$ cat src/rtl/line_gen.sv
// Bresenham line rasterizer: one command in, one pixel per handshake out.
// Optional on-screen clipping is enabled by defining LINE_GEN_CLIP_EN.
module line_gen #(
    parameter int COORD_WIDTH = 10,
    parameter int COLOR_WIDTH = 12,
    parameter int SCREEN_W    = 640,
    parameter int SCREEN_H    = 480
) (
    input  logic                   clk,
    input  logic                   rst_,
    input  logic [COORD_WIDTH-1:0] in_x0,
    input  logic [COORD_WIDTH-1:0] in_y0,
    input  logic [COORD_WIDTH-1:0] in_x1,
    input  logic [COORD_WIDTH-1:0] in_y1,
    input  logic [COLOR_WIDTH-1:0] in_color,
    input  logic                   in_rts,
    output logic                   in_rtr,
    output logic [COORD_WIDTH-1:0] out_x,
    output logic [COORD_WIDTH-1:0] out_y,
    output logic [COLOR_WIDTH-1:0] out_color,
    output logic                   out_last,
    output logic                   out_rts,
    input  logic                   out_rtr,
    output logic                   done
);

    localparam int EW = COORD_WIDTH + 3;

`ifdef LINE_GEN_CLIP_EN
    localparam bit CLIP_EN = 1'b1;
`else
    localparam bit CLIP_EN = 1'b0;
`endif

    localparam logic [COORD_WIDTH:0] SW = SCREEN_W[COORD_WIDTH:0];
    localparam logic [COORD_WIDTH:0] SH = SCREEN_H[COORD_WIDTH:0];

    typedef enum logic [1:0] {
        IDLE  = 2'd0,
        SETUP = 2'd1,
        DRAW  = 2'd2
    } state_t;

    state_t state, state_nxt;

    logic [COORD_WIDTH-1:0] cur_x, cur_y, x1, y1;
    logic [COLOR_WIDTH-1:0] color;
    logic signed [EW-1:0]   dx, dy, err;
    logic                   sx_neg, sy_neg;

    logic [COORD_WIDTH-1:0] adx, ady;
    logic signed [EW-1:0]   dx_init, dy_init, e2, err_nxt;
    logic                   step_x, step_y;
    logic                   in_xfc, off, at_end, step;

    // Handshake, clipping and end-of-line decode from the current state.
    always_comb begin
        in_xfc   = in_rts & in_rtr;
        off      = CLIP_EN &&
                   (({1'b0, cur_x} >= SW) || ({1'b0, cur_y} >= SH));
        at_end   = (cur_x == x1) && (cur_y == y1);
        in_rtr   = (state == IDLE);
        out_rts  = (state == DRAW) && !off;
        out_last = (state == DRAW) && at_end && !off;
        step     = (state == DRAW) && (off || out_rtr);
        done     = step && at_end;
        out_x     = cur_x;
        out_y     = cur_y;
        out_color = color;
    end

    // Bresenham setup deltas and per-pixel error update.
    always_comb begin
        adx     = (x1 >= cur_x) ? (x1 - cur_x) : (cur_x - x1);
        ady     = (y1 >= cur_y) ? (y1 - cur_y) : (cur_y - y1);
        dx_init = signed'({3'b000, adx});
        dy_init = -signed'({3'b000, ady});
        e2      = err <<< 1;
        step_x  = (e2 >= dy);
        step_y  = (e2 <= dx);
        err_nxt = err;
        if (step_x) err_nxt = err_nxt + dy;
        if (step_y) err_nxt = err_nxt + dx;
    end

    // Next-state: accept command, one setup cycle, draw until the endpoint.
    always_comb begin
        state_nxt = state;
        unique case (state)
            IDLE:    if (in_xfc) state_nxt = SETUP;
            SETUP:   state_nxt = DRAW;
            DRAW:    if (step && at_end) state_nxt = IDLE;
            default: state_nxt = IDLE;
        endcase
    end

    // State register.
    always_ff @(posedge clk or negedge rst_) begin
        if (!rst_) state <= IDLE;
        else       state <= state_nxt;
    end

    // Datapath: latch command, initialise the stepper, then walk the line.
    always_ff @(posedge clk or negedge rst_) begin
        if (!rst_) begin
            cur_x  <= '0;
            cur_y  <= '0;
            x1     <= '0;
            y1     <= '0;
            color  <= '0;
            dx     <= '0;
            dy     <= '0;
            err    <= '0;
            sx_neg <= 1'b0;
            sy_neg <= 1'b0;
        end else begin
            unique case (state)
                IDLE: begin
                    if (in_xfc) begin
                        cur_x <= in_x0;
                        cur_y <= in_y0;
                        x1    <= in_x1;
                        y1    <= in_y1;
                        color <= in_color;
                    end
                end
                SETUP: begin
                    dx     <= dx_init;
                    dy     <= dy_init;
                    err    <= dx_init + dy_init;
                    sx_neg <= (x1 < cur_x);
                    sy_neg <= (y1 < cur_y);
                end
                DRAW: begin
                    if (step && !at_end) begin
                        err <= err_nxt;
                        if (step_x)
                            cur_x <= sx_neg ? cur_x - 1'b1 : cur_x + 1'b1;
                        if (step_y)
                            cur_y <= sy_neg ? cur_y - 1'b1 : cur_y + 1'b1;
                    end
                end
                default: ;
            endcase
        end
    end

endmodule

$ cat config.mk
export PLATFORM = asap7
export DESIGN_NAME = line_gen
export DESIGN_NICKNAME = d
export VERILOG_FILES = /design/src/rtl/line_gen.sv
export SDC_FILE = /design/constraint.sdc
export NUM_CORES = 1
export LEC_CHECK = 0
export ABC_AREA = 1
export BUFFER_PORTS_ARGS = -buffer_cell BUFx2_ASAP7_75t_R
export CORE_MARGIN = 1
export CORE_UTILIZATION = 40
export CORNER = TC
export CTS_CLUSTER_DIAMETER = 8
export CTS_CLUSTER_SIZE = 24
export DETAILED_ROUTE_END_ITERATION = 16
export HOLD_SLACK_MARGIN = 6.0
export SYNTH_ARGS = -nofsm -noshare
export SYNTH_HDL_FRONTEND = slang
export SYNTH_SLANG_ARGS = --single-unit
$ cat constraint.sdc
# times in ps, capacitances in fF
create_clock -name clk -period 1260 [get_ports clk]
set_input_delay 126 -clock clk [delete_from_list [all_inputs] [get_ports clk]]
set_output_delay 126 -clock clk [all_outputs]
set_load 2 [all_outputs]
==> run metrics, run 1 <==
post-synthesis compound-gate area fraction 29.4%; post-synthesis cell type count between 40 and 50; Worst-Skew Late Latency slightly above 70 ps; post-CTS sizing 0; reg2reg setup slack around 620 ps; HP Class primary input to asynchronous set/reset pin; Vias/cell slightly below 7; Synth Warn # 1; internal cell power 0.156 mW; most common cell in the synthesized netlist NOR2x1; clk_skew roughly 6.7 ps; root buf cell BUFx4; Horiz. Die Dim between 20 and 25 microns; commonest cells in the netlist 214 x NOR2x1, 176 x INVx1, 142 x AO21x1; RSZ-0062 raised after global routing no; Sw Share between 40 and 50%; Final Critical Period ~640 ps; WL final about 3400 microns; HPWL after detailed placement 2730 microns; Crit. End Element flop; xor and xnor area share after synthesis 9.28%; maximum number of pins on one net before global-route repair between 60 and 70; period utilization about half; Post-Syn Area 157 sq um; Max FO, Critical Path 16; FMAX 1570 MHz; clk slew on worst S/H paths 30 ps; First-pass DRT Iterations 3; leading area contributor after synthesis DFFASRHQNx1; DR iter-0 viols roughly 250; setup tns final 0 ps; postcts setup bufs 0; final slew viol count 0; RR Startpoint out_y[0]; Logic pwr share around three fifths; P&R area growth vs syn 8.16%; Ports 92; CORE AREA roughly 390 sq um; Avg WL per Cell about 2.0 microns; top-area cell type share of the netlist area approximately 21%; leakage power 160 nW; ranking of synthesized cells by area DFFASRHQNx1 21%, NOR2x1 12%, AOI21x1 8.2%; Fill cells about 2.1k; CP Data Required Time 1311 ps; number of buffers inserted by port buffering between 90 and 100; adder-cell share of the synthesized area 1.72%; post-route ant nets 0; CP endpoint err[5]; final hold violations 0; status finished clean; Initial Utilization about two fifths; CTS Buffer Depth 2; max cap viols 0; Post-Syn Instances 1,371; Crit. Startpoint out_y[0]; R2R depth 19; CTS tree built; register area share after synthesis 21.5%; vias in the first global route 10.7k; main combinational cell family by area after synthesis simple AND/OR/NAND/NOR gates; Cells after DPL 1,648; H-Tree Level Count 3; Core Rows 73; post-route non-filler standard cell count 1,664; utilization after layout 43.6%; CP Launch Type flop; Num CTS Buffers 9; Rel. slew slack between 20 and 30%; area of the die roughly 480 sq um; power per standard cell area 1800 nW/um^2; sequential cell fraction of total power around a quarter; CTS Sinks a little under 90; FF-to-FF End err[5]; Max rail drop VDD 0.000743 V; Final setup violation count 0; first-pass GRT wire length 5400 microns; DRC viols 0; net switching power roughly 0.15 mW; final net count between 1.5k and 2k; number of synthesized register bits about 90; Post-synth ARST share between 90% and 100%; via count roughly 11k; share of cells above drive strength 1 between 20% and 30%; height of the chip about 22 microns; Worst-Margin Slew 225 ps; simple-gate portion of the synthesized area 29.4%; gr ovfl total 0; clock share of power between 10% and 20%; top_reg_cell synth DFFASRHQNx1; RePlAce Congestion about 0.57; Ant. Diodes 0; crit path kind flop to flop; Arr. time, crit path between 600 and 700 ps; Avg Synthesized Cell Area ~0.11 sq um; Global Route Usage Sum under 10%; post-cts hold buffer count 0
[layout make-up]
class	count	area [sq um]	area share, %
repair buffers	96	7.09	4.17
clock inverters	5	0.977	0.575
tie cells	89	3.89	2.29
flip-flops and latches	89	33.7	19.8
inverters	199	9.16	5.39
clock buffers	11	1.20	0.703
multi-input cells	1029	110	64.5
well taps	146	4.26	2.50
[registers in the layout (all words and copies together) (netlist names)]
name and flops:
err 12, out_color 12, dy 11, out_x 10, x1 10, dx 10
state 2, out_y 10, y1 10, sy_neg 1, sx_neg 1
[worst min path at each step]
stage,from,to,cells past startpoint
after floorplan,out_y[9],out_y[9],1
after global placement,out_y[9],out_y[9],1
after detailed placement,out_y[9],out_y[9],1
after CTS,rst_,out_color[10],1
after global routing,rst_,out_color[10],1
final,rst_,out_color[10],1
[per-stage QoR]
stage / hold WS [ps] / area [sq um] / worst slack [ps] / total power, mW
global route: 61.8 / 170 / 591 / 0.320
detailed placement: 72.3 / 168 / 623 / 0.255
floorplan: 68.0 / 161 / 677 / 0.237
global placement: 73.3 / 168 / 632 / 0.254
CTS: 63.4 / 170 / 622 / 0.308
finish: 63.7 / 170 / 623 / 0.306
[worst max-delay path, stage by stage, from the launching register on]
cell         delay, ps
DFFASRHQNx1         81
NOR2x1              29
INVx1               17
FAx1                41
NOR3x1              32
OAI21x1             55
NAND2x2             64
OA21x2              44
XOR2x2              38
FAx1                20
INVx1               26
FAx1                23
INVx1               22
OAI21x1             15
OAI21x1             27
INVx1               18
AND3x1              20
NOR2x1              11
AOI21x1             13
AOI21x1             17
[routing by layer]
layer  track usage [%]  vias to the layer above  wire length, microns
M1                   -                     4575                     -
M2                20.4                     6351                  1390
M7                   0                        -                     0
M5                1.60                        0                    48
M6                   0                        0                     0
M4                2.15                       52                   248
M3                17.9                      489                  1690
[kinds of logic (layout without fill, tap and decap cells)]
group	Yosys count	after routing
buf+inv	252	311
flops	89	89
xor+xnor	91	91
fa+ha+maj	15	15
simple gates	493	493
other cells	1	89
compound gates	430	430
[power by group through the flow]
stage | Sequential [mW] | Combinational [mW] | Clock, mW
6_report | 0.0736 | 0.179 | 0.0539
5_1_grt | 0.0739 | 0.188 | 0.0580
4_1_cts | 0.0735 | 0.179 | 0.0552
3_5_place_dp | 0.0758 | 0.179 | 0
3_3_place_gp | 0.0756 | 0.178 | 0
2_1_floorplan | 0.0709 | 0.166 | 0
[layout by cell type, fill, tap and decap left out, drive strengths merged, types with 63 or more instances in the layout]
cell | netlist | routed
XOR2 | 63 | 63
AO21 | 142 | 142
NAND2 | 150 | 150
BUF | 53 | 107
DFFASRHQN | 89 | 89
AOI21 | 111 | 111
OAI21 | 102 | 102
TIEHI | 1 | 89
INV | 199 | 202
NOR2 | 226 | 226
(Power assumes the default switching activity.)
==> inputs of run 2 (changes only) <==
Settings changed: ABC_AREA 1 to 0.
Clock period 1260 ps to 510 ps, I/O delays scaled along.
==> run 2 against run 1 <==
Critical path depth shrank 1. Die area shrank 9.1%. Register-to-register slack got worse by 720 ps. Total power grew to 2.6 times the previous value. Highest routed layer unchanged. Clock-buffer cell count stayed put. Clock skew down 0.091 ps. The flow now finishes with violations (negative setup slack). Synthesized area fell by 10%. Global-route usage rose by 1.7 points. Sequential power grew 130%. Critical endpoint is now err[11]. Largest power group unchanged. Sequential cell count is the same. Final cell count grew 3.1%. Utilization rose by 8.4 points.
==> run metrics, run 2 <==
Post-Syn Instances between 1k and 1.5k; RePlAce Congestion roughly 0.59; RSZ-0062 raised after global routing yes; CORE AREA around 350 sq um; register area share after synthesis 23.9%; share of cells above drive strength 1 approximately half; Synth Warn # 1; Crit. End Element flop; top_reg_cell synth DFFASRHQNx1; Global Route Usage Sum around a tenth; commonest cells in the netlist 112 x AO21x1, 105 x INVx1, 89 x DFFASRHQNx1; multi-input logic area a little under 100 sq um; FMAX around 1600 MHz; number of synthesized register bits 89; crit-path max cell delay between 70 and 80 ps; top-area cell type share of the netlist area about a quarter; final hold violations 0; R2R depth 18; Critical-path top delay cell DFFASRHQNx1; DRC viols 0; First-pass DRT Iterations 4; CTS Buffer Depth 2; clk slew on worst S/H paths between 30 and 40 ps; Cell Chain, Critical Path XNOR2x1 -> AND2x4 -> AO32x1 -> AO221x2 -> AO221x1 -> NAND2x2 -> AND3x1 -> AO21x1 -> XNOR2x2 -> FAx1 -> INVx1 -> FAx1 -> OA22x2 -> AO211x2 -> AND3x4 -> OA21x2 -> AO32x1 -> AO221x2; CP Launch Type flop; Post-DP Area roughly 170 sq um; CTS tree built; Horiz. Die Dim ~21 microns; Num CTS Buffers 9; post-synthesis cell type count 47; Final setup violation count 11; status finished with violations; Fill cells between 1.5k and 2k; final net count ~1.6k; final slew viol count 0; Post-Syn Area 141 sq um; power per standard cell area 4410 nW/um^2; post-route ant nets 0; WL final 3670 microns; area of the die ~430 sq um; commonest non-fill, non-tap cell in the layout BUFx3; final hold slack around 9.2 ps; P&R area growth vs syn 28.5%; DR iter-0 viols 281; Rel. slew slack 25.0%; ranking of synthesized cells by area DFFASRHQNx1 24%, XNOR2x2 7.3%, AO21x1 6.9%; Final Worst Setup Slack -101 ps; via count ~12k; CP Data Required Time about 560 ps; height of the chip 20.8 microns; M3 WL between 1500 and 2000 microns; clk_skew around 6.6 ps; leakage power 202 nW; Worst-Skew Late Latency 71 ps; Arr. time, crit path ~660 ps; Max rail drop VDD 0.00207 V; violated checks negative setup slack; Core Rows just under 70; Ports 92; first-pass GRT wire length between 5000 and 6000 microns; HP Class primary input to asynchronous set/reset pin; Vias/cell between 7 and 8; max cap viols 0; Initial Utilization between 40% and 50%; Post-synth ARST share between 90% and 100%; root buf cell BUFx4; HPWL after detailed placement 2910 microns; vias in the first global route around 11k; sequential cell area ~34 sq um; gr ovfl total 0; M4 wire len ~350 microns; Finished Cell Area between 150 and 200 sq um; period utilization 120%; leading area contributor after synthesis DFFASRHQNx1; most common cell in the synthesized netlist AO21x1; Avg Synthesized Cell Area roughly 0.13 sq um; Final Critical Period between 600 and 700 ps; maximum number of pins on one net before global-route repair 66; H-Tree Level Count 3; CTS Sinks between 80 and 90; Worst-Margin Slew 240 ps; Max FO, Critical Path 4; wl on M2 ~1400 microns; most frequent cells in the layout 287 x BUFx3, 128 x BUFx2, 110 x AO21x1, 96 x INVx1; number of buffers inserted by port buffering 91; crit path kind flop to flop; Ant. Diodes 0; Avg WL per Cell between 2 and 2.5 microns
[run 2: changes by cell type after synthesis, moves of 39 or more]
cell	previous run	this run
NOR2x1	214	59
AOI21x1	111	17
OAI21x1	102	42
INVx1	176	105
NAND2x1	140	84
XOR2x2	63	24
[run 2: per-stage QoR]
step / total power [mW] / util (%) / setup slack (ps) / std cells / TNS, ps
final: 0.802 / 52.1 / -101 / 1715 / -733
after global routing: 0.831 / 52.1 / -115 / 1715 / -884
after global placement: 0.655 / 49.7 / -104 / 1633 / -772
after CTS: 0.804 / 51.8 / -99.2 / 1707 / -708
after detailed placement: 0.658 / 49.7 / -113 / 1633 / -855
after floorplan: 0.528 / - / -137 / 1216 / -990
[run 2: per-layer routing]
metal / share of wire [%] / GRT usage [%] / vias to the layer above
M7: 0 / 0 / -
M6: 0 / 0 / 0
M5: 1.6 / 1.58 / 0
M4: 9.6 / 2.62 / 56
M3: 51 / 22.1 / 662
M2: 38 / 23.5 / 6762
M1: - / - / 4729
[run 2: repair_timing]
action / in CTS / in global routing
resized for setup: 14 / 3
endpoints found under the setup margin: 11 / 12
hold buffers: 38 / 0
endpoints found under the hold margin: 38 / 0
pin swaps: 46 / 31
setup buffers: 22 / 9
[run 2: kinds of logic after synthesis]
kind of cell    count (synthesis)  share of synthesized area (%)
compound gates                365                           30.4
xor+xnor                       92                           10.5
fa+ha+maj                      39                           4.13
buf+inv                       186                           7.95
flops                          89                           23.9
other cells                     1                         0.0309
simple gates                  356                           23.1
[run 2: cell type report]
type / count / share of cell area [%]
Tie cell: 89 / 2.14
Clock buffer: 11 / 0.714
Clock inverter: 5 / 0.522
Multi-Input combinational cell: 852 / 53.5
Inverter: 107 / 2.69
Sequential cell: 89 / 18.6
Timing Repair Buffer: 424 / 19.7
Tap cell: 138 / 2.21
[run 2: report_power, final]
part	internal, mW	switching [mW]	total [mW]
registers	0.163	0.00903	0.172
clock network	0.0533	0.0847	0.138
logic	0.269	0.223	0.492
[run 2: worst max-delay path, delay by kind of cell, from the launching register on]
kind	cells	cell delay [ps]
compound gates	9	273
xor+xnor	2	70
fa+ha+maj	2	59
buf+inv	1	22
flops	1	76
simple gates	4	92
[run 2: final timing paths]
path                               from            to  slack [ps]
setup / recovery                  x1[3]       err[11]        -101
hold / removal                     rst_      out_y[9]           9
setup reg to reg                  x1[3]       err[11]        -101
hold reg to reg            out_color[6]  out_color[6]          77
max in group asynchronous          rst_  out_color[8]         383
min in group clk            in_color[3]  out_color[3]          12
==> inputs of run 3 (changes only) <==
Settings changed: CORE_UTILIZATION 40 to 25.
==> run 3 against run 2 <==
The flow still finishes with violations (negative setup slack). Sequential cell count unchanged. Utilization down 20 points. Critical path depth unchanged. Final cell count down 0.29%. Die area up 54%. Hold slack better by 1.8 ps. Register-to-register slack worse by 18 ps. Clock-buffer cell count unchanged. Highest routed layer unchanged.
==> run metrics, run 3 (synthesis results as in run 2) <==
status finished with violations; violated checks negative setup slack; Num CTS Buffers 9; Ports 92; root buf cell BUFx8; Ant. Diodes 0; sequential cell fraction of total power between 20% and 30%; P&R area growth vs syn 27.3%; via count 11.9k; clk slew on worst S/H paths about 20 ps; setup tns final -837 ps; DR iter-0 viols 250; Crit. End Element flop; period utilization 123%; clock share of power between 20 and 25%; Initial Utilization between 20% and 30%; RePlAce Congestion 0.563; final net count about 1.6k; Worst-Margin Slew 201 ps; CTS tree built; height of the chip between 20 and 30 microns; crit path kind flop to flop; M3 WL ~1900 microns; WL final between 3000 and 4000 microns; first-pass GRT wire length ~5600 microns; CORE AREA 557 sq um; clk_skew between 3 and 4 ps; gr ovfl total 0; DR top layer M5; Max FO, Critical Path 4; leakage power around 200 nW; Max rail drop VDD 0.00211 V; CP top delay family compound AO/OA/AOI/OAI gates; FMAX 1590 MHz; Sw Share 37.9%; Logic pwr share between 50% and 60%; CTS Buffer Depth 2; maximum number of pins on one net before global-route repair 66; Vias/cell between 6 and 7; M4 wire len ~340 microns; Final Critical Period about 630 ps; HP Class primary input to flop; Critical path buffers and inverters 1; Arr. time, crit path 671 ps; CTS Sinks between 80 and 90; Placement Setup Slack -122 ps; number of buffers inserted by port buffering 91; Horiz. Die Dim between 20 and 30 microns; final hold slack about 11 ps; DRC viols 0; post-route ant nets 0; First-pass DRT Iterations 4; commonest non-fill, non-tap cell in the layout BUFx3; Critical-path top delay cell DFFASRHQNx1; final slew viol count 0; vias in the first global route 11.0k; Final Worst Setup Slack -119 ps; Final setup violation count 11; crit-path max cell delay approximately 76 ps; power per standard cell area 4620 nW/um^2; net switching power roughly 0.31 mW; CP Data Required Time 552 ps; Worst-Skew Late Latency 59 ps; area of the die around 660 sq um; max cap viols 0; share of cells above drive strength 1 47.5%; most frequent cells in the layout 283 x BUFx3, 111 x AO21x1, 97 x INVx1, 91 x BUFx2; wl on M2 roughly 1400 microns; internal cell power slightly above 0.5 mW; Avg WL per Cell approximately 2.1 microns; final hold violations 0; RSZ-0062 raised after global routing yes; Core Rows between 80 and 90; CP Launch Type flop; HPWL after detailed placement around 3000 microns; Global Route Usage Sum under 10%; Cell Chain, Critical Path XNOR2x1 -> AND2x4 -> AO32x1 -> AO221x2 -> AO221x1 -> NAND2x2 -> AND3x1 -> AO21x1 -> XNOR2x2 -> FAx1 -> INVx1 -> FAx1 -> OA22x2 -> AO211x2 -> AND3x4 -> OA21x2 -> AO32x1 -> AO221x2; Rel. slew slack a little under two fifths; H-Tree Level Count 3
-- run 3: final timing paths --
check	startpoint	depth (start not counted)	slack, ps	endpoint
min in group asynchronous	rst_	2	17	out_color[10]
setup / recovery	x1[3]	18	-119	err[11]
setup reg to reg	x1[3]	18	-119	err[11]
hold reg to reg	out_color[10]	2	78	out_color[10]
hold / removal	in_color[5]	2	11	out_color[5]
max in group asynchronous	rst_	3	389	dy[4]
-- run 3: per-layer routing --
layer | up-vias | track usage, %
M1 | 4650 | -
M2 | 6625 | 14.7
M3 | 580 | 14.0
M4 | 57 | 2.04
M5 | 0 | 0.980
M6 | 0 | 0
M7 | - | 0
-- run 3: final cells by class --
type	instances	area [sq um]
clock buffer	11	1.95
clock inverter	5	0.758
fill	2625	377
inverter	107	4.87
multi-input combinational	852	97.0
sequential	89	33.7
tap	174	5.07
tie	89	3.89
timing repair buffer	383	32.7
-- run 3: repair_timing --
action                                  CTS  global route
endpoints found under the hold margin     7             0
pin swaps                                25            24
endpoints found under the setup margin   11            13
setup buffers                             8             9
resized for setup                         2             8
hold buffers                              1             0
-- run 3: power by group through the flow --
stage,sequential (mW),clock (mW),combinational (mW)
after floorplan,0.174,0,0.354
after CTS,0.172,0.170,0.484
after global placement,0.176,0,0.480
after global routing,0.173,0.176,0.510
after detailed placement,0.176,0,0.483
final,0.172,0.168,0.491
-- run 3: through the flow --
stage	instances	power [mW]	util (%)	cell area (sq um)
2_1_floorplan	1216	0.528	-	146
3_3_place_gp	1677	0.656	31.5	175
3_5_place_dp	1677	0.659	31.5	175
4_1_cts	1702	0.826	32.1	179
5_1_grt	1710	0.858	32.3	180
6_report	1710	0.831	32.3	180
